`src/rtl/keypad_pkg.sv`:
```
// keypad_pkg: shared types and constants for the 4x4 keypad scanner.
//   IDX_W       width of a key index / legend code
//   NUM_KEYS    number of keys in the matrix
//   kp_state_e  accept FSM state (idle / key held)
//   kp_legend() maps a row-major key index to its printed hex legend
package keypad_pkg;

    localparam int unsigned IDX_W    = 4;
    localparam int unsigned NUM_KEYS = 16;

    typedef enum logic [0:0] {
        StIdle,
        StHeld
    } kp_state_e;

    // Row-major legend: 1 2 3 A / 4 5 6 B / 7 8 9 C / 0 F E D
    function automatic logic [IDX_W-1:0] kp_legend(input logic [IDX_W-1:0] idx);
        logic [IDX_W-1:0] code;
        code = '0;
        unique case (idx)
            4'd0:  code = 4'h1;
            4'd1:  code = 4'h2;
            4'd2:  code = 4'h3;
            4'd3:  code = 4'hA;
            4'd4:  code = 4'h4;
            4'd5:  code = 4'h5;
            4'd6:  code = 4'h6;
            4'd7:  code = 4'hB;
            4'd8:  code = 4'h7;
            4'd9:  code = 4'h8;
            4'd10: code = 4'h9;
            4'd11: code = 4'hC;
            4'd12: code = 4'h0;
            4'd13: code = 4'hF;
            4'd14: code = 4'hE;
            4'd15: code = 4'hD;
        endcase
        return code;
    endfunction

endpackage

```
`src/rtl/keypad_debounce.sv`:
```
// keypad_debounce: whole-scan debouncer for the keypad scanner.
// Ports:
//   clk            system clock
//   rst_l          synchronous active-high reset
//   scan_end       one-cycle strobe marking the end of a full scan
//   res_pressed    any key seen during the scan just completed
//   res_idx        lowest pressed key index of that scan
//   stable         pulse: result has now repeated DEBOUNCE_SCANS times
//   stable_pressed / stable_idx   the result qualified by stable
module keypad_debounce
    import keypad_pkg::*;
#(
    parameter int unsigned DEBOUNCE_SCANS = 4
) (
    input  logic             clk,
    input  logic             rst_l,
    input  logic             scan_end,
    input  logic             res_pressed,
    input  logic [IDX_W-1:0] res_idx,
    output logic             stable,
    output logic             stable_pressed,
    output logic [IDX_W-1:0] stable_idx
);

    localparam int unsigned CntW = $clog2(DEBOUNCE_SCANS + 1);

    logic [IDX_W:0]  result;
    logic [IDX_W:0]  prev_q;
    logic [CntW-1:0] cnt_q;
    logic [CntW-1:0] cnt_d;

    assign result = {res_pressed, res_idx};

    // Saturating run-length count of identical scan results.
    always_comb begin
        cnt_d = cnt_q;
        if (result == prev_q) begin
            if (cnt_q != CntW'(DEBOUNCE_SCANS)) begin
                cnt_d = cnt_q + CntW'(1);
            end
        end else begin
            cnt_d = CntW'(1);
        end
    end

    always_ff @(posedge clk) begin
        if (rst_l) begin
            prev_q <= '0;
            cnt_q  <= '0;
        end else if (scan_end) begin
            prev_q <= result;
            cnt_q  <= cnt_d;
        end
    end

    assign stable         = scan_end && (cnt_d == CntW'(DEBOUNCE_SCANS));
    assign stable_pressed = res_pressed;
    assign stable_idx     = res_idx;

endmodule

```
`src/rtl/keypad_scan_4x4.sv`:
```
// keypad_scan_4x4: column-multiplexed 4x4 matrix keypad scanner.
// Ports:
//   clk        system clock, all logic on rising edge
//   rst_l      synchronous active-high reset
//   row_in     keypad rows, active-low, asynchronous to clk
//   col_out    column drive, active-low one-hot, registered
//   key_code   legend of the last accepted press, held until the next one
//   key_valid  one-cycle pulse when a new press is accepted
//   key_down   high while the accepted key stays stably pressed
module keypad_scan_4x4
    import keypad_pkg::*;
#(
    parameter int unsigned SCAN_DIV       = 25000,
    parameter int unsigned DEBOUNCE_SCANS = 4
) (
    input  logic             clk,
    input  logic             rst_l,
    input  logic [3:0]       row_in,
    output logic [3:0]       col_out,
    output logic [IDX_W-1:0] key_code,
    output logic             key_valid,
    output logic             key_down
);

    localparam int unsigned DivW = $clog2(SCAN_DIV);

    logic [DivW-1:0]     div_cnt_q;
    logic [1:0]          col_q;
    logic [3:0]          row_meta_q;
    logic [3:0]          row_sync_q;
    logic [NUM_KEYS-1:0] snap_q;
    logic [NUM_KEYS-1:0] snap_d;
    logic                sample;
    logic                scan_end;
    logic                res_pressed;
    logic [IDX_W-1:0]    res_idx;
    logic                stable;
    logic                stable_pressed;
    logic [IDX_W-1:0]    stable_idx;
    kp_state_e           state_q;

    // Sample on the last dwell cycle so the rows have settled through the synchronizer.
    assign sample   = (div_cnt_q == DivW'(SCAN_DIV - 1));
    assign scan_end = sample && (col_q == 2'd3);

    always_ff @(posedge clk) begin
        if (rst_l) begin
            div_cnt_q  <= '0;
            col_q      <= 2'd0;
            col_out    <= 4'b1110;
            row_meta_q <= 4'hF;
            row_sync_q <= 4'hF;
            snap_q     <= '0;
        end else begin
            row_meta_q <= row_in;
            row_sync_q <= row_meta_q;
            snap_q     <= snap_d;
            if (sample) begin
                div_cnt_q <= '0;
                col_q     <= col_q + 2'd1;
                col_out   <= ~(4'b0001 << (col_q + 2'd1));
            end else begin
                div_cnt_q <= div_cnt_q + DivW'(1);
            end
        end
    end

    // Snapshot bit {row, col} set when that row reads low while col is driven.
    always_comb begin
        snap_d = snap_q;
        if (sample) begin
            for (int r = 0; r < 4; r++) begin
                snap_d[{2'(r), col_q}] = ~row_sync_q[r];
            end
        end
    end

    // The scan-end result includes the column 3 bits sampled in this same cycle.
    assign res_pressed = |snap_d;

    always_comb begin
        res_idx = '0;
        for (int i = NUM_KEYS - 1; i >= 0; i--) begin
            if (snap_d[i]) begin
                res_idx = IDX_W'(i);
            end
        end
    end

    keypad_debounce #(
        .DEBOUNCE_SCANS(DEBOUNCE_SCANS)
    ) u_debounce (
        .clk           (clk),
        .rst_l         (rst_l),
        .scan_end      (scan_end),
        .res_pressed   (res_pressed),
        .res_idx       (res_idx),
        .stable        (stable),
        .stable_pressed(stable_pressed),
        .stable_idx    (stable_idx)
    );

    // Accept FSM; a different key becoming stable while held is ignored.
    always_ff @(posedge clk) begin
        if (rst_l) begin
            state_q   <= StIdle;
            key_code  <= '0;
            key_valid <= 1'b0;
            key_down  <= 1'b0;
        end else begin
            key_valid <= 1'b0;
            unique case (state_q)
                StIdle: begin
                    if (stable && stable_pressed) begin
                        state_q   <= StHeld;
                        key_code  <= kp_legend(stable_idx);
                        key_valid <= 1'b1;
                        key_down  <= 1'b1;
                    end
                end
                StHeld: begin
                    if (stable && !stable_pressed) begin
                        state_q  <= StIdle;
                        key_down <= 1'b0;
                    end
                end
                default: state_q <= StIdle;
            endcase
        end
    end

endmodule

```
`config.mk`:
```
export PLATFORM = ihp-sg13g2
export DESIGN_NAME = keypad_scan_4x4
export DESIGN_NICKNAME = d
export VERILOG_FILES = /design/src/rtl/keypad_pkg.sv /design/src/rtl/keypad_debounce.sv /design/src/rtl/keypad_scan_4x4.sv
export SDC_FILE = /design/constraint.sdc
export NUM_CORES = 1
export LEC_CHECK = 0
export BUFFER_PORTS_ARGS = -buffer_cell sg13g2_buf_1
export CORE_ASPECT_RATIO = 1.2
export CORE_UTILIZATION = 40
export CTS_CLUSTER_DIAMETER = 80
export CTS_CLUSTER_SIZE = 5
export DETAILED_ROUTE_END_ITERATION = 10
export PLACE_DENSITY = 0.58
export RECOVER_POWER = 25
export SYNTH_ARGS = -nofsm -noshare
export SYNTH_HDL_FRONTEND = slang
export SYNTH_SLANG_ARGS = --single-unit
```
`constraint.sdc`:
```
create_clock -name clk -period 3.1 [get_ports clk]
set_input_delay 0.93 -clock clk [delete_from_list [all_inputs] [get_ports clk]]
set_output_delay 0.93 -clock clk [all_outputs]
set_load 0.05 [all_outputs]
```
`ihp-sg13g2_excerpts/config.mk`:
```
# Excerpt of ihp-sg13g2/config.mk
# A value set with ?= is a default, which the design's own settings replace.
export DONT_USE_CELLS += \
sg13g2_lgcp_1 \
sg13g2_sighold \
sg13g2_slgcp_1 \
sg13g2_dfrbp_2
export IO_PLACER_V ?= Metal2
export IO_PLACER_H ?= Metal3
export CORE_MARGIN ?= 17.5
export PLACE_DENSITY ?= 0.65
export MIN_ROUTING_LAYER    ?= Metal2
export MAX_ROUTING_LAYER    ?= Metal5
```
`ihp-sg13g2_excerpts/tech.lef`:
```
# Excerpt of ihp-sg13g2/lef/sg13g2_tech.lef
LAYER Metal2
  TYPE ROUTING ;
  DIRECTION VERTICAL ;
  PITCH 0.48 ;
  WIDTH 0.20 ;
END Metal2
LAYER Metal3
  TYPE ROUTING ;
  DIRECTION HORIZONTAL ;
  PITCH 0.42 ;
  WIDTH 0.20 ;
END Metal3
LAYER Metal4
  TYPE ROUTING ;
  DIRECTION VERTICAL ;
  PITCH 0.48 ;
  WIDTH 0.20 ;
END Metal4
LAYER Metal5
  TYPE ROUTING ;
  DIRECTION HORIZONTAL ;
  PITCH 0.42 ;
  WIDTH 0.20 ;
END Metal5
# Excerpt of ihp-sg13g2/lef/sg13g2_stdcell.lef
SITE CoreSite
  CLASS CORE ;
  SIZE 0.48 BY 3.78 ;
END CoreSite
```
`ihp-sg13g2_excerpts/setRC.tcl`:
```
# Excerpt of ihp-sg13g2/setRC.tcl
# kohm/um and pF/um, for estimates until the routed wires are extracted.
set_layer_rc -layer Metal2 -resistance 2.53519E-03 -capacitance 1.69121E-04
set_layer_rc -layer Metal3 -resistance 1.54329E-03 -capacitance 1.82832E-04
set_layer_rc -layer Metal4 -resistance 6.31424E-04 -capacitance 1.66454E-04
set_layer_rc -layer Metal5 -resistance 6.84051E-04 -capacitance 8.57431E-05
set_wire_rc -signal -resistance 2.07259E-03 -capacitance 1.73072E-04
set_wire_rc -clock -resistance 2.48603E-03 -capacitance 1.44812E-04
```
`ihp-sg13g2_excerpts/cells.lib`:
```
/* An excerpt, not the whole library; the values are those that the flow read. It holds, for a
   selection of cell families, the type with the most instances after synthesis of the first run. It
   also covers part of the worst setup path after synthesis of the first run. Delay tables are given
   for some arcs of that path, cut to the rows and columns near its slews and loads. The other
   tables are samples, cut to their first index points. Other cells, attributes and tables are
   omitted. */
/* ihp-sg13g2/lib/sg13g2_stdcell_typ_1p20V_25C.lib */
library (sg13g2_stdcell_typ_1p20V_25C) {
  delay_model : table_lookup;
  capacitive_load_unit (1,pf);
  leakage_power_unit : "1pW";
  time_unit : "1ns";
  voltage_unit : "1V";
  nom_temperature : 25;
  nom_voltage : 1.2;
  operating_conditions (sg13g2_stdcell_typ_1p20V_25C) {
    process : 1;
    temperature : 25;
    voltage : 1.2;
  }
  lu_table_template (TIMING_DELAY_7x7ds1) {
    variable_1 : input_net_transition;
    variable_2 : total_output_net_capacitance;
  }
  power_lut_template (passive_POWER_7x1ds1) {
    variable_1 : input_transition_time;
  }
  cell (sg13g2_a21oi_1) {
    area : 9.072;
    cell_leakage_power : 114.477;
    pin (Y) {
      direction : "output";
      function : "!((A1*A2)+B1)";
      max_capacitance : 0.3;
    }
    pin (A1) {
      direction : "input";
      capacitance : 0.00301392;
      rise_capacitance : 0.00298592;
      fall_capacitance : 0.00304192;
    }
    pin (A2) {
      direction : "input";
      capacitance : 0.00304949;
      rise_capacitance : 0.00309582;
      fall_capacitance : 0.00300316;
    }
    pin (B1) {
      direction : "input";
      capacitance : 0.00287829;
      rise_capacitance : 0.0029488;
      fall_capacitance : 0.00280779;
    }
  }
  cell (sg13g2_buf_4) {
    area : 14.5152;
    pin (X) {
      direction : "output";
      function : "A";
      max_capacitance : 1.2;
      timing () {
        related_pin : "A";
        timing_sense : positive_unate;
        timing_type : combinational;
        cell_fall (TIMING_DELAY_7x7ds1) {
          index_1 ("0.0186, 0.0966");
          index_2 ("0.001, 0.0936");
          values ( \
            "0.0624446, 0.126646", \
            "0.0998451, 0.165055" \
          );
        }
      }
    }
    pin (A) {
      direction : "input";
      capacitance : 0.00370215;
      rise_capacitance : 0.0038592;
      fall_capacitance : 0.00354511;
    }
  }
  cell (sg13g2_dfrbpq_1) {
    area : 48.9888;
    cell_leakage_power : 510.516;
    pin (Q) {
      direction : "output";
      function : "IQ";
      max_capacitance : 0.3;
      timing () {
        related_pin : "CLK";
        timing_sense : non_unate;
        timing_type : rising_edge;
        cell_rise (TIMING_DELAY_7x7ds1) {
          index_1 ("0.0186, 0.0966, 0.174");
          index_2 ("0.001, 0.0234");
          values ( \
            "0.156312, 0.221556", \
            "0.193883, 0.259702", \
            "0.219552, 0.28525" \
          );
        }
      }
    }
    pin (CLK) {
      direction : "input";
      capacitance : 0.00276968;
      rise_capacitance : 0.00296935;
      fall_capacitance : 0.00253673;
      internal_power () {
        rise_power (passive_POWER_7x1ds1) {
          index_1 ("0.0186, 0.0966, 0.174");
          values ( \
            "0.0110468, 0.0106605, 0.0106869" \
          );
        }
      }
    }
    pin (D) {
      direction : "input";
      capacitance : 0.00141962;
      rise_capacitance : 0.00140953;
      fall_capacitance : 0.00142972;
    }
    pin (RESET_B) {
      direction : "input";
      capacitance : 0.00508666;
      rise_capacitance : 0.00509659;
      fall_capacitance : 0.00507838;
    }
    ff (IQ,IQN) {
      clear : "RESET_B'";
      clocked_on : "CLK";
      next_state : "D";
    }
  }
  cell (sg13g2_nand2_1) {
    area : 7.2576;
    cell_leakage_power : 81.2456;
    pin (Y) {
      direction : "output";
      function : "!(A*B)";
      max_capacitance : 0.3;
    }
    pin (A) {
      direction : "input";
      capacitance : 0.00288593;
      rise_capacitance : 0.00292764;
      fall_capacitance : 0.00284422;
    }
    pin (B) {
      direction : "input";
      capacitance : 0.00297812;
      rise_capacitance : 0.00309603;
      fall_capacitance : 0.0028602;
    }
  }
  cell (sg13g2_nand4_1) {
    area : 10.8864;
    pin (Y) {
      direction : "output";
      function : "!(A*B*C*D)";
      max_capacitance : 0.3;
      timing () {
        related_pin : "D";
        timing_sense : negative_unate;
        timing_type : combinational;
        cell_fall (TIMING_DELAY_7x7ds1) {
          index_1 ("0.0186, 0.0966");
          index_2 ("0.001, 0.0234, 0.039");
          values ( \
            "0.0829563, 0.26089, 0.383439", \
            "0.108794, 0.289985, 0.412895" \
          );
        }
      }
    }
    pin (A) {
      direction : "input";
      capacitance : 0.00287103;
      rise_capacitance : 0.00290247;
      fall_capacitance : 0.00283958;
    }
    pin (B) {
      direction : "input";
      capacitance : 0.00301034;
      rise_capacitance : 0.00310698;
      fall_capacitance : 0.00291369;
    }
    pin (C) {
      direction : "input";
      capacitance : 0.00302907;
      rise_capacitance : 0.00313842;
      fall_capacitance : 0.00291972;
    }
    pin (D) {
      direction : "input";
      capacitance : 0.00299934;
      rise_capacitance : 0.00312127;
      fall_capacitance : 0.00287742;
    }
  }
  cell (sg13g2_nor2_1) {
    area : 7.2576;
    cell_leakage_power : 82.9235;
    pin (Y) {
      direction : "output";
      function : "!(A+B)";
      max_capacitance : 0.3;
    }
    pin (A) {
      direction : "input";
      capacitance : 0.00304068;
      rise_capacitance : 0.00301218;
      fall_capacitance : 0.00306918;
    }
    pin (B) {
      direction : "input";
      capacitance : 0.00291906;
      rise_capacitance : 0.00299277;
      fall_capacitance : 0.00284534;
    }
  }
  cell (sg13g2_nor4_2) {
    area : 21.7728;
    pin (Y) {
      direction : "output";
      function : "!(A+B+C+D)";
      max_capacitance : 0.6;
      timing () {
        related_pin : "A";
        timing_sense : negative_unate;
        timing_type : combinational;
        cell_rise (TIMING_DELAY_7x7ds1) {
          index_1 ("0.174, 0.3294");
          index_2 ("0.001, 0.0468");
          values ( \
            "0.153314, 0.431654", \
            "0.175937, 0.465974" \
          );
        }
      }
    }
    pin (A) {
      direction : "input";
      capacitance : 0.00575888;
      rise_capacitance : 0.00569235;
      fall_capacitance : 0.0058254;
    }
    pin (B) {
      direction : "input";
      capacitance : 0.00571716;
      rise_capacitance : 0.00569981;
      fall_capacitance : 0.0057345;
    }
    pin (C) {
      direction : "input";
      capacitance : 0.00567206;
      rise_capacitance : 0.00570015;
      fall_capacitance : 0.00564397;
    }
    pin (D) {
      direction : "input";
      capacitance : 0.00553397;
      rise_capacitance : 0.00571868;
      fall_capacitance : 0.00534926;
    }
  }
  cell (sg13g2_o21ai_1) {
    area : 9.072;
    pin (Y) {
      direction : "output";
      function : "!((A1+A2)*B1)";
      max_capacitance : 0.3;
      timing () {
        related_pin : "A1";
        timing_sense : negative_unate;
        timing_type : combinational;
        cell_rise (TIMING_DELAY_7x7ds1) {
          index_1 ("0.0186, 0.0966, 0.174");
          index_2 ("0.001, 0.0234, 0.039");
          values ( \
            "0.0668415, 0.223627, 0.330984", \
            "0.0953483, 0.256032, 0.363672", \
            "0.113884, 0.283765, 0.391799" \
          );
        }
      }
    }
    pin (A1) {
      direction : "input";
      capacitance : 0.00337155;
      rise_capacitance : 0.00346418;
      fall_capacitance : 0.00327892;
    }
    pin (A2) {
      direction : "input";
      capacitance : 0.0033406;
      rise_capacitance : 0.00352754;
      fall_capacitance : 0.00315366;
    }
    pin (B1) {
      direction : "input";
      capacitance : 0.00320963;
      rise_capacitance : 0.00329962;
      fall_capacitance : 0.00311964;
    }
  }
  cell (sg13g2_or4_1) {
    area : 14.5152;
    pin (X) {
      direction : "output";
      function : "(A+B+C+D)";
      max_capacitance : 0.3;
      timing () {
        related_pin : "B";
        timing_sense : positive_unate;
        timing_type : combinational;
        cell_fall (TIMING_DELAY_7x7ds1) {
          index_1 ("0.0186, 0.0966, 0.174");
          index_2 ("0.001, 0.0234");
          values ( \
            "0.181325, 0.268258", \
            "0.207851, 0.294941", \
            "0.227657, 0.315357" \
          );
        }
      }
    }
    pin (A) {
      direction : "input";
      capacitance : 0.00258785;
      rise_capacitance : 0.00260102;
      fall_capacitance : 0.00257468;
    }
    pin (B) {
      direction : "input";
      capacitance : 0.00249715;
      rise_capacitance : 0.00253225;
      fall_capacitance : 0.00246206;
    }
    pin (C) {
      direction : "input";
      capacitance : 0.00246439;
      rise_capacitance : 0.00251537;
      fall_capacitance : 0.00241342;
    }
    pin (D) {
      direction : "input";
      capacitance : 0.00238229;
      rise_capacitance : 0.00248657;
      fall_capacitance : 0.00227801;
    }
  }
}
```
Cells and area after synthesis of the first run, for the excerpt's cell types

Cells by type:

| cell                          | number | area of all instances (um2) |
|---|---|---|
| dfrbpq_1                      | 60     | 2939.3 |
| nor2_1                        | 55     | 399.2 |
| nand2_1                       | 40     | 290.3 |
| a21oi_1                       | 31     | 281.2 |
| o21ai_1                       | 24     | 217.7 |
| nand4_1                       | 14     | 152.4 |
| nor4_2                        | 3      | 65.3 |
| buf_4                         | 1      | 14.5 |
| or4_1                         | 1      | 14.5 |
| types not in the excerpt (25) | 199    | 2099.0 |
| total                         | 428    | 6473.5 |

Cell delays on the worst setup path before layout of the first run

OpenSTA, ideal clock, no wires.

Path type: flip-flop to flip-flop
Launch clock arrival: 0.0000 ns

Arcs:

| cell     | timing arc | transitions  | input transition (ns) | output load (pF) | arc delay (ns) |
|---|---|---|---|---|---|
| dfrbpq_1 | CLK to Q   | rise to rise | 0.0000                | 0.0116           | 0.1783 |
| nor2b_2  | B_N to Y   | rise to rise | 0.0580                | 0.0113           | 0.1283 |
| nand4_1  | D to Y     | rise to fall | 0.0708                | 0.0036           | 0.1207 |
| buf_4    | A to X     | fall to fall | 0.0825                | 0.0290           | 0.1128 |
| or4_1    | B to X     | fall to fall | 0.0386                | 0.0022           | 0.1929 |
| buf_1    | A to X     | fall to fall | 0.0404                | 0.0284           | 0.1286 |
| a22oi_1  | A2 to Y    | fall to rise | 0.0948                | 0.0029           | 0.1024 |
| a221oi_1 | A1 to Y    | rise to fall | 0.0705                | 0.0033           | 0.0860 |
| o21ai_1  | A1 to Y    | fall to rise | 0.0745                | 0.0122           | 0.1672 |
| a21o_1   | A2 to X    | rise to rise | 0.1572                | 0.0031           | 0.1437 |
| nand4_1  | B to Y     | rise to fall | 0.0341                | 0.0178           | 0.2104 |
| nor4_2   | A to Y     | fall to rise | 0.2266                | 0.0216           | 0.2878 |
| mux2_1   | S to X     | rise to fall | 0.2457                | 0.0025           | 0.2117 |
| and2_1   | B to X     | fall to fall | 0.0385                | 0.0014           | 0.0717 |

Arrival: 2.1423 ns
Required time: 2.9828 ns
Path slack: 0.8405 ns

==> flow_summary.yaml, run 1 <==
sta:
  finalHoldViolations: 0
  drv_slew: 0
  tightest_slew_ns: 0.375
  rsz0062_at_grt: "false"
  layout_setup_ws_ns: 0.343
  period_share_pct: 89.0
  relSlewSlack_pct: 85.0
  setup_viol: 0
  drv_fanout: 1
  finalCriticalPeriod_ns: 2.76
  skew_ns: 0.0106
  setup_tns_ns: 0
  fmax_ghz: 0.363
critical_path:
  cp_data_required_time_ns: 3.33
  endpoint: "key_code[3]$_SDFFE_PP0P_"
  r2r_start: "col_q[1]$_SDFFE_PP0P_"
  cp-start-kind: "flop"
  r2r_cells: 11
  worstReg2RegEnd: "key_code[3]$_SDFFE_PP0P_"
  crit_fanout: 7
  crit_path_start: "col_q[1]$_SDFFE_PP0P_"
  rrSetupSlack_ns: 0.34
  worstSetupPathType: "flop to flop"
  end_kind: "flop"
  arrival_ns: 2.99
layout:
  fillers: 962
  layout_common_cells: "dfrbpq_1, tiehi, nor2_1"
  antenna_cells: 0
  final_layout_size_suffix_gt1_share_pct: 4.84
  final-seq-area_um2: 2940
  postLayoutCellArea_um2: 7330
  multiInputGateArea_um2: 3160
  syn2layout_area_growth_pct: 13.2
  nets: 520
clock_network:
  tritoncts: "done"
  cts.sinks: 60
  cts_root_buf: "buf_4"
  ctsResizeCount: 0
  h-tree-depth: 4
  clk_pin_slew_ns: 0.03
  cts.path.max_buffers: 2
  cts-buffers-inserted: 17
  insertion_delay_ns: 0.34
synth:
  synthDominantCellAreaShare_pct: 45.4
  yosysWarnings: 1
  ys_seq_area_share_pct: 45.4
  synthCells: 428
  avgSynthCellArea_um2: 15.1
  synth_seq_cells: 60
  ys_types: 34
  yosys.area.top_type: "dfrbpq_1"
  yosys_most_used_dff: "dfrbpq_1"
  netlist_top_cells_area: "dfrbpq_1, nor2_1, nand2_1"
  netlist_area_um2: 6470
floorplan:
  coreArea_um2: 15700
  fp.dieW_um: 151
  start_util_pct: 41.1
  die_area_um2: 26400
  taps: 0
  io_pins: 16
  rows: 36
  die_h_um: 174
routing:
  drt_wl_total_um: 11500
  wl_per_cell_um: 22.3
  first_iter_violations: 122
  detail-route-antenna-nets: 0
  firstDrtPassIters: 4
  post_drt_via_cell_ratio: 5.90
  drc_errors: 0
  vias: 3042
power_and_ir_drop:
  p_leak_nw: 548
  irDropWorstVdd_mv: 4.07
  p_total_mw: 1.69
  p_per_area_nw_per_um2: 231
grt:
  grt_pass1_vias: 3042
  grt_max_degree: 17
  antenna_found_initial: 0
  grt_use_total_pct: 6.27
  grt_pass1_wl_um: 18600
  grt_overflow: 0
hold_path:
  holdPathStages: 1
  hold_class: "flop to flop"
outcome:
  violations: "max-fanout violations"
  status: "finished, violations left"
place:
  gp_congestion: 0.483
  dpl_worst_slack_ns: 0.199
  dpl_cell_area_um2: 6920
  dpl.hpwl_um: 8900
  port_buffers: 15
flow_run:
  drv_cap: 0
## logic make-up (layout without fill, tap and decap cells)
| kind of cell | count (synthesis) | count (layout) | synth area share, % |
|---|---|---|---|
| compound gates | 74 | 74 | 11.3 |
| xor+xnor | 18 | 18 | 4.04 |
| buf+inv | 49 | 78 | 5.49 |
| flops | 60 | 60 | 45.4 |
| mux | 14 | 14 | 3.92 |
| other cells | 1 | 60 | 0.112 |
| simple gates | 212 | 212 | 29.7 |
## flip-flops by register name, indices dropped and copies added (netlist names)
name / count
snap_q: 16
u_debounce.prev_q: 5
state_q: 1
key_valid: 1
key_down: 1
col_q: 2
div_cnt_q: 15
col_out: 4
key_code: 4
row_sync_q: 4
row_meta_q: 4
u_debounce.cnt_q: 3
## worst max-delay path: stages, from the launching register on
cell and delay, ns:
dfrbpq_1 0.29, buf_1 0.18, nand4_1 0.34, o21ai_1 0.21, a22oi_1 0.20, nor3_1 0.20
o21ai_1 0.20, xor2_1 0.11, nand4_1 0.27, nor4_2 0.34, mux2_1 0.23, and2_1 0.08
## final cells by class
cell class | instances | share of cell area, %
clock buffers | 17 | 5.35
flip-flops and latches | 60 | 40.1
tie cells | 60 | 5.94
inverters | 19 | 1.41
multi-input cells | 318 | 43.1
repair buffers | 38 | 3.76
clock inverters | 4 | 0.297
## synthesized netlist by cell type (all sizes together) (3+ instances only)
| library cell | number |
|---|---|
| nor2b | 11 |
| nand3 | 14 |
| mux2 | 14 |
| o21ai | 24 |
| and4 | 6 |
| xor2 | 7 |
| nor2 | 57 |
| a21oi | 31 |
| a22oi | 7 |
| nor3 | 13 |
| nand4 | 14 |
| inv | 19 |
| nand3b | 3 |
| nand2b | 10 |
| and3 | 3 |
| nand2 | 40 |
| a221oi | 4 |
| buf | 30 |
| and2 | 13 |
| dfrbpq | 60 |
| or2 | 15 |
| a21o | 8 |
| nor4 | 11 |
| xnor2 | 11 |
## layer usage
layer | vias to the layer above | wire length [µm] | GRT usage [%]
Metal1 | 1624 | - | -
Metal2 | 1342 | 6230 | 15.9
Metal3 | 76 | 4810 | 9.53
Metal4 | 0 | 442 | 0.251
Metal5 | - | 0 | 0
## through the flow
stage,util [%],hold slack [ns],std cells
after floorplan,-,0.266,487
after global placement,43.9,0.269,494
after detailed placement,43.9,0.271,494
after CTS,46.6,0.283,515
after global routing,46.6,0.290,516
final,46.6,0.280,516
## report_power, final
part	internal (mW)	switching (mW)
Combinational	0.00808	0.0235
Clock	0.392	0.221
Sequential	1.04	0.00502
Total	1.44	0.249
## how the worst min path moves through the flow
stage	startpoint	endpoint	slack, ns
after floorplan	row_meta_q[0]$_SDFF_PP1_	row_sync_q[0]$_SDFF_PP1_	0.27
after global placement	row_meta_q[3]$_SDFF_PP1_	row_sync_q[3]$_SDFF_PP1_	0.27
after detailed placement	row_meta_q[1]$_SDFF_PP1_	row_sync_q[1]$_SDFF_PP1_	0.27
after CTS	row_meta_q[2]$_SDFF_PP1_	row_sync_q[2]$_SDFF_PP1_	0.28
after global routing	row_meta_q[1]$_SDFF_PP1_	row_sync_q[1]$_SDFF_PP1_	0.29
final	row_meta_q[1]$_SDFF_PP1_	row_sync_q[1]$_SDFF_PP1_	0.28
## timing repair
item / CTS / global route
endpoints found under the hold margin: 0 / 0
hold buffers: 0 / 0
setup buffers: 0 / 1
endpoints found under the setup margin: 0 / 4
Note: power is estimated with default switching activity, not from simulation.
==> run 2: changes to the inputs <==
--- a/config.mk
+++ b/config.mk
@@ -13,6 +13,7 @@
 export DETAILED_ROUTE_END_ITERATION = 10
 export PLACE_DENSITY = 0.58
 export RECOVER_POWER = 25
+export REMOVE_ABC_BUFFERS = 1
 export SYNTH_ARGS = -nofsm -noshare
 export SYNTH_HDL_FRONTEND = slang
 export SYNTH_SLANG_ARGS = --single-unit
==> flow_summary.yaml, run 2 (same netlist as run 1, synthesis figures left out) <==
outcome:
  status: "finished, violations left"
  violations: "max-fanout violations"
place:
  placed_cells: 494
  dpl_cell_area_um2: 6920
  dpl_worst_slack_ns: 0.252
  gp_congestion: 0.462
  port_buffers: 15
  dpl.hpwl_um: 8820
sta:
  period_share_pct: 90.6
  drv_slew: 0
  finalHoldViolations: 0
  drv_fanout: 1
  setup_viol: 0
  hold_slack_ns: 0.281
  relSlewSlack_pct: 82.9
  layout_setup_ws_ns: 0.293
  skew_ns: 0.00895
  fmax_ghz: 0.356
  setup_tns_ns: 0
  rsz0062_at_grt: "false"
  tightest_slew_ns: 0.429
  finalCriticalPeriod_ns: 2.81
power_and_ir_drop:
  p_total_mw: 1.70
  p_per_area_nw_per_um2: 231
  combPwrFrac_pct: 1.9
  irDropWorstVdd_mv: 2.53
  seqPwrFrac_pct: 61.8
  switching_share_pct: 14.9
  pwr-share-clk_pct: 36.4
  p_sw_mw: 0.253
  p_leak_nw: 549
  intPower_mw: 1.44
routing:
  firstDrtPassIters: 5
  drt_wl_total_um: 11400
  wl_per_cell_um: 22.0
  detail-route-antenna-nets: 0
  drc_errors: 0
  vias: 3038
  post_drt_via_cell_ratio: 5.86
  first_iter_violations: 163
critical_path:
  cpPeakStageDelay_ns: 0.45
  arrival_ns: 3.03
  slowest_stage: "nand4_1"
  cp-start-kind: "flop"
  cp_cell_sequence: "nor2b_1 > nand4_1 > o21ai_1 > a22oi_1 > nor3_1 > o21ai_1 > xor2_1 > nand4_1 > nor4_2 > mux2_1 > and2_1"
  cp_data_required_time_ns: 3.32
  end_kind: "flop"
  crit_fanout: 7
  worstSetupPathType: "flop to flop"
floorplan:
  rows: 36
  die_area_um2: 26400
  start_util_pct: 41.1
  coreArea_um2: 15700
  io_pins: 16
  die_h_um: 174
  fp.dieW_um: 151
  taps: 0
layout:
  antenna_cells: 0
  final_layout_size_suffix_gt1_share_pct: 5.21
  postLayoutCellArea_um2: 7350
  largest_register: "snap_q"
  layout_common_cells: "dfrbpq_1, tiehi, nor2_1"
  final_core_util_pct: 46.7
  largest_reg_flops: 16
  layout.cells.non_filler: 518
  fillers: 966
  syn2layout_area_growth_pct: 13.6
  nets: 522
  biggestRegsByFlops: "snap_q (16), div_cnt_q (15), u_debounce.prev_q (5)"
clock_network:
  clk_pin_slew_ns: 0.03
  h-tree-depth: 4
  ctsResizeCount: 0
  insertion_delay_ns: 0.33
  cts.sinks: 60
  tritoncts: "done"
  cts-buffers-inserted: 17
  cts.path.max_buffers: 2
  cts_root_buf: "buf_4"
  holdBufCountCts: 0
grt:
  grt_use_total_pct: 6.23
  grt_overflow: 0
  antenna_found_initial: 0
  grt_max_degree: 17
  grt_pass1_vias: 3056
  grt_pass1_wl_um: 18800
flow_run:
  drv_cap: 0
hold_path:
  hold_class: "flop to flop"
run 2: cell types whose count changed in the layout (fill, tap and decap cells not counted):
cell / previous run / this run
buf_1: 38 / 39
nor3_2: 1 / 2
buf_2: 0 / 1
nor3_1: 12 / 11
run 2: worst paths after layout:
kind / start / endpoint / slack [ns] / depth (start not counted)
setup / recovery: div_cnt_q[9]$_SDFF_PP0_ / key_code[0]$_SDFFE_PP0P_ / 0.29 / 11
hold / removal: row_meta_q[1]$_SDFF_PP1_ / row_sync_q[1]$_SDFF_PP1_ / 0.28 / 1
setup reg to reg: div_cnt_q[9]$_SDFF_PP0_ / key_code[0]$_SDFFE_PP0P_ / 0.29 / 11
hold reg to reg: row_meta_q[1]$_SDFF_PP1_ / row_sync_q[1]$_SDFF_PP1_ / 0.28 / 1
run 2: what timing repair did:
item / 4_1_cts / 5_1_grt
setup buffers: 0 / 3
endpoints found under the hold margin: 0 / 0
setup endpoints to repair: 0 / 2
run 2: layout make-up:
class	count	area [µm²]	area share, %
clock buffer	17	392	5.33
clock inverter	4	21.8	0.296
inverter	19	103	1.41
multi-input combinational	318	3170	43.1
sequential	60	2940	40.0
tie	60	435	5.92
timing repair buffer	40	292	3.97
run 2: worst max-delay path: cells and delay by family (launching register included):
family | cells | cell delay (ns)
XOR/XNOR | 1 | 0.11
AO/OA/AOI/OAI | 3 | 0.62
flip-flops | 1 | 0.21
multiplexers | 1 | 0.22
AND/OR/NAND/NOR | 6 | 1.56
run 2: layer usage:
layer	GRT usage, %	wire length, µm	vias up
Metal5	0	21	-
Metal4	0.184	462	6
Metal3	9.08	4530	87
Metal2	16.3	6390	1321
Metal1	-	-	1624
run 2: power by group through the flow:
stage	clock (mW)	sequential [mW]	combinational (mW)
finish	0.617	1.05	0.0316
detailed placement	0	1.06	0.0313
global route	0.669	1.05	0.0370
floorplan	0	1.06	0.0167
global placement	0	1.06	0.0308
CTS	0.633	1.05	0.0313
==> run 3: changes to the inputs <==
--- a/config.mk
+++ b/config.mk
@@ -6,7 +6,7 @@
 export NUM_CORES = 1
 export LEC_CHECK = 0
 export BUFFER_PORTS_ARGS = -buffer_cell sg13g2_buf_1
-export CORE_ASPECT_RATIO = 1.2
+export CORE_ASPECT_RATIO = 2
 export CORE_UTILIZATION = 40
 export CTS_CLUSTER_DIAMETER = 80
 export CTS_CLUSTER_SIZE = 5
==> flow_summary.yaml, run 3 (same netlist as run 1, synthesis figures left out) <==
layout:
  fillers: 966
  largest_reg_flops: 16
  final-seq-area_um2: 2940
  antenna_cells: 0
  nets: 520
  final_layout_size_suffix_gt1_share_pct: 5.23
  multiInputGateArea_um2: 3170
  biggestRegsByFlops: "snap_q (16), div_cnt_q (15), u_debounce.prev_q (5)"
  largest_register: "snap_q"
  final_core_util_pct: 48.5
  layout.cells.non_filler: 516
  postLayoutCellArea_um2: 7700
  layout_common_cells: "dfrbpq_1, tiehi, nor2_1"
  syn2layout_area_growth_pct: 18.9
sta:
  drv_slew: 0
  setup_viol: 0
  relSlewSlack_pct: 82.1
  layout_setup_ws_ns: 0.249
  hold_slack_ns: 0.278
  finalHoldViolations: 0
  rsz0062_at_grt: "false"
  drv_fanout: 1
  finalCriticalPeriod_ns: 2.85
  fmax_ghz: 0.351
  period_share_pct: 92.0
  tightest_slew_ns: 0.448
  setup_tns_ns: 0
  skew_ns: 0.0106
power_and_ir_drop:
  p_leak_nw: 541
  p_total_mw: 2.15
  irDropWorstVdd_mv: 2.56
  p_per_area_nw_per_um2: 279
clock_network:
  cts.sinks: 60
  cts-buffers-inserted: 17
  postCtsSetupBuffers: 0
  h-tree-depth: 4
  cts_root_buf: "buf_8"
  holdBufCountCts: 0
  insertion_delay_ns: 0.30
  ctsResizeCount: 0
  clk_pin_slew_ns: 0.03
  tritoncts: "done"
  cts.path.max_buffers: 2
place:
  placed_cells: 495
  dpl_worst_slack_ns: 0.227
  dpl.hpwl_um: 9970
  dpl_cell_area_um2: 6930
  gp_congestion: 0.548
  port_buffers: 15
floorplan:
  taps: 0
  die_area_um2: 26900
  start_util_pct: 40.8
  coreArea_um2: 15900
  rows: 47
  fp.dieW_um: 125
  io_pins: 16
  die_h_um: 215
routing:
  drt_wl_total_um: 12500
  detail-route-antenna-nets: 0
  wl_per_cell_um: 24.2
  first_iter_violations: 212
  post_drt_via_cell_ratio: 6.07
  drc_errors: 0
  vias: 3133
  firstDrtPassIters: 4
grt:
  grt_pass1_vias: 2904
  antenna_found_initial: 0
  grt_pass1_wl_um: 19600
  grt_max_degree: 17
  grt_use_total_pct: 7.02
  grt_overflow: 0
critical_path:
  end_kind: "flop"
  arrival_ns: 3.04
  crit_fanout: 6
  cp-start-kind: "flop"
  cp_data_required_time_ns: 3.29
  worstSetupPathType: "flop to flop"
outcome:
  violations: "max-fanout violations"
  status: "finished, violations left"
flow_run:
  drv_cap: 0
hold_path:
  hold_class: "flop to flop"
==> run 3: layer usage <==
metal   GRT usage (%)  share of wire (%)  routed length [µm]  vias to the layer above
Metal1              -                  -                   -                     1633
Metal2           21.9                 62                7720                     1373
Metal3           7.50                 29                3680                      127
Metal4          0.807                8.8                1110                        0
Metal5              0                  0                   0                        -
==> run 3: final timing paths <==
kind | from | end | slack [ns] | cells after the start
max reg2reg | div_cnt_q[5]$_SDFF_PP0_ | key_code[3]$_SDFFE_PP0P_ | 0.25 | 11
min | row_meta_q[1]$_SDFF_PP1_ | row_sync_q[1]$_SDFF_PP1_ | 0.28 | 1
min reg2reg | row_meta_q[1]$_SDFF_PP1_ | row_sync_q[1]$_SDFF_PP1_ | 0.28 | 1
max | div_cnt_q[5]$_SDFF_PP0_ | key_code[3]$_SDFFE_PP0P_ | 0.25 | 11
==> run 3: power by group <==
| group | internal, mW | total, mW | switching [mW] |
|---|---|---|---|
| logic | 0.00828 | 0.0313 | 0.0230 |
| registers | 1.04 | 1.05 | 0.00483 |
| clock network | 0.775 | 1.07 | 0.291 |
| total | 1.83 | 2.15 | 0.319 |
==> run 3: area by class of cell <==
type	instances	area share, %
multi-input cells	318	41.2
inverters	19	1.34
clock buffers	17	9.74
flip-flops and latches	60	38.2
tie cells	60	5.66
clock inverters	4	0.283
repair buffers	38	3.58
==> run 3: critical path, cell delays in order (launching register included) <==
cell and delay, ns:
dfrbpq_1 0.21, nor2b_2 0.15, nand4_1 0.28, nor4_2 0.46, mux2_1 0.26, a221oi_1 0.18
o21ai_1 0.19, nand4_1 0.12, nand4_1 0.24, nor4_2 0.35, mux2_1 0.23, and2_1 0.07
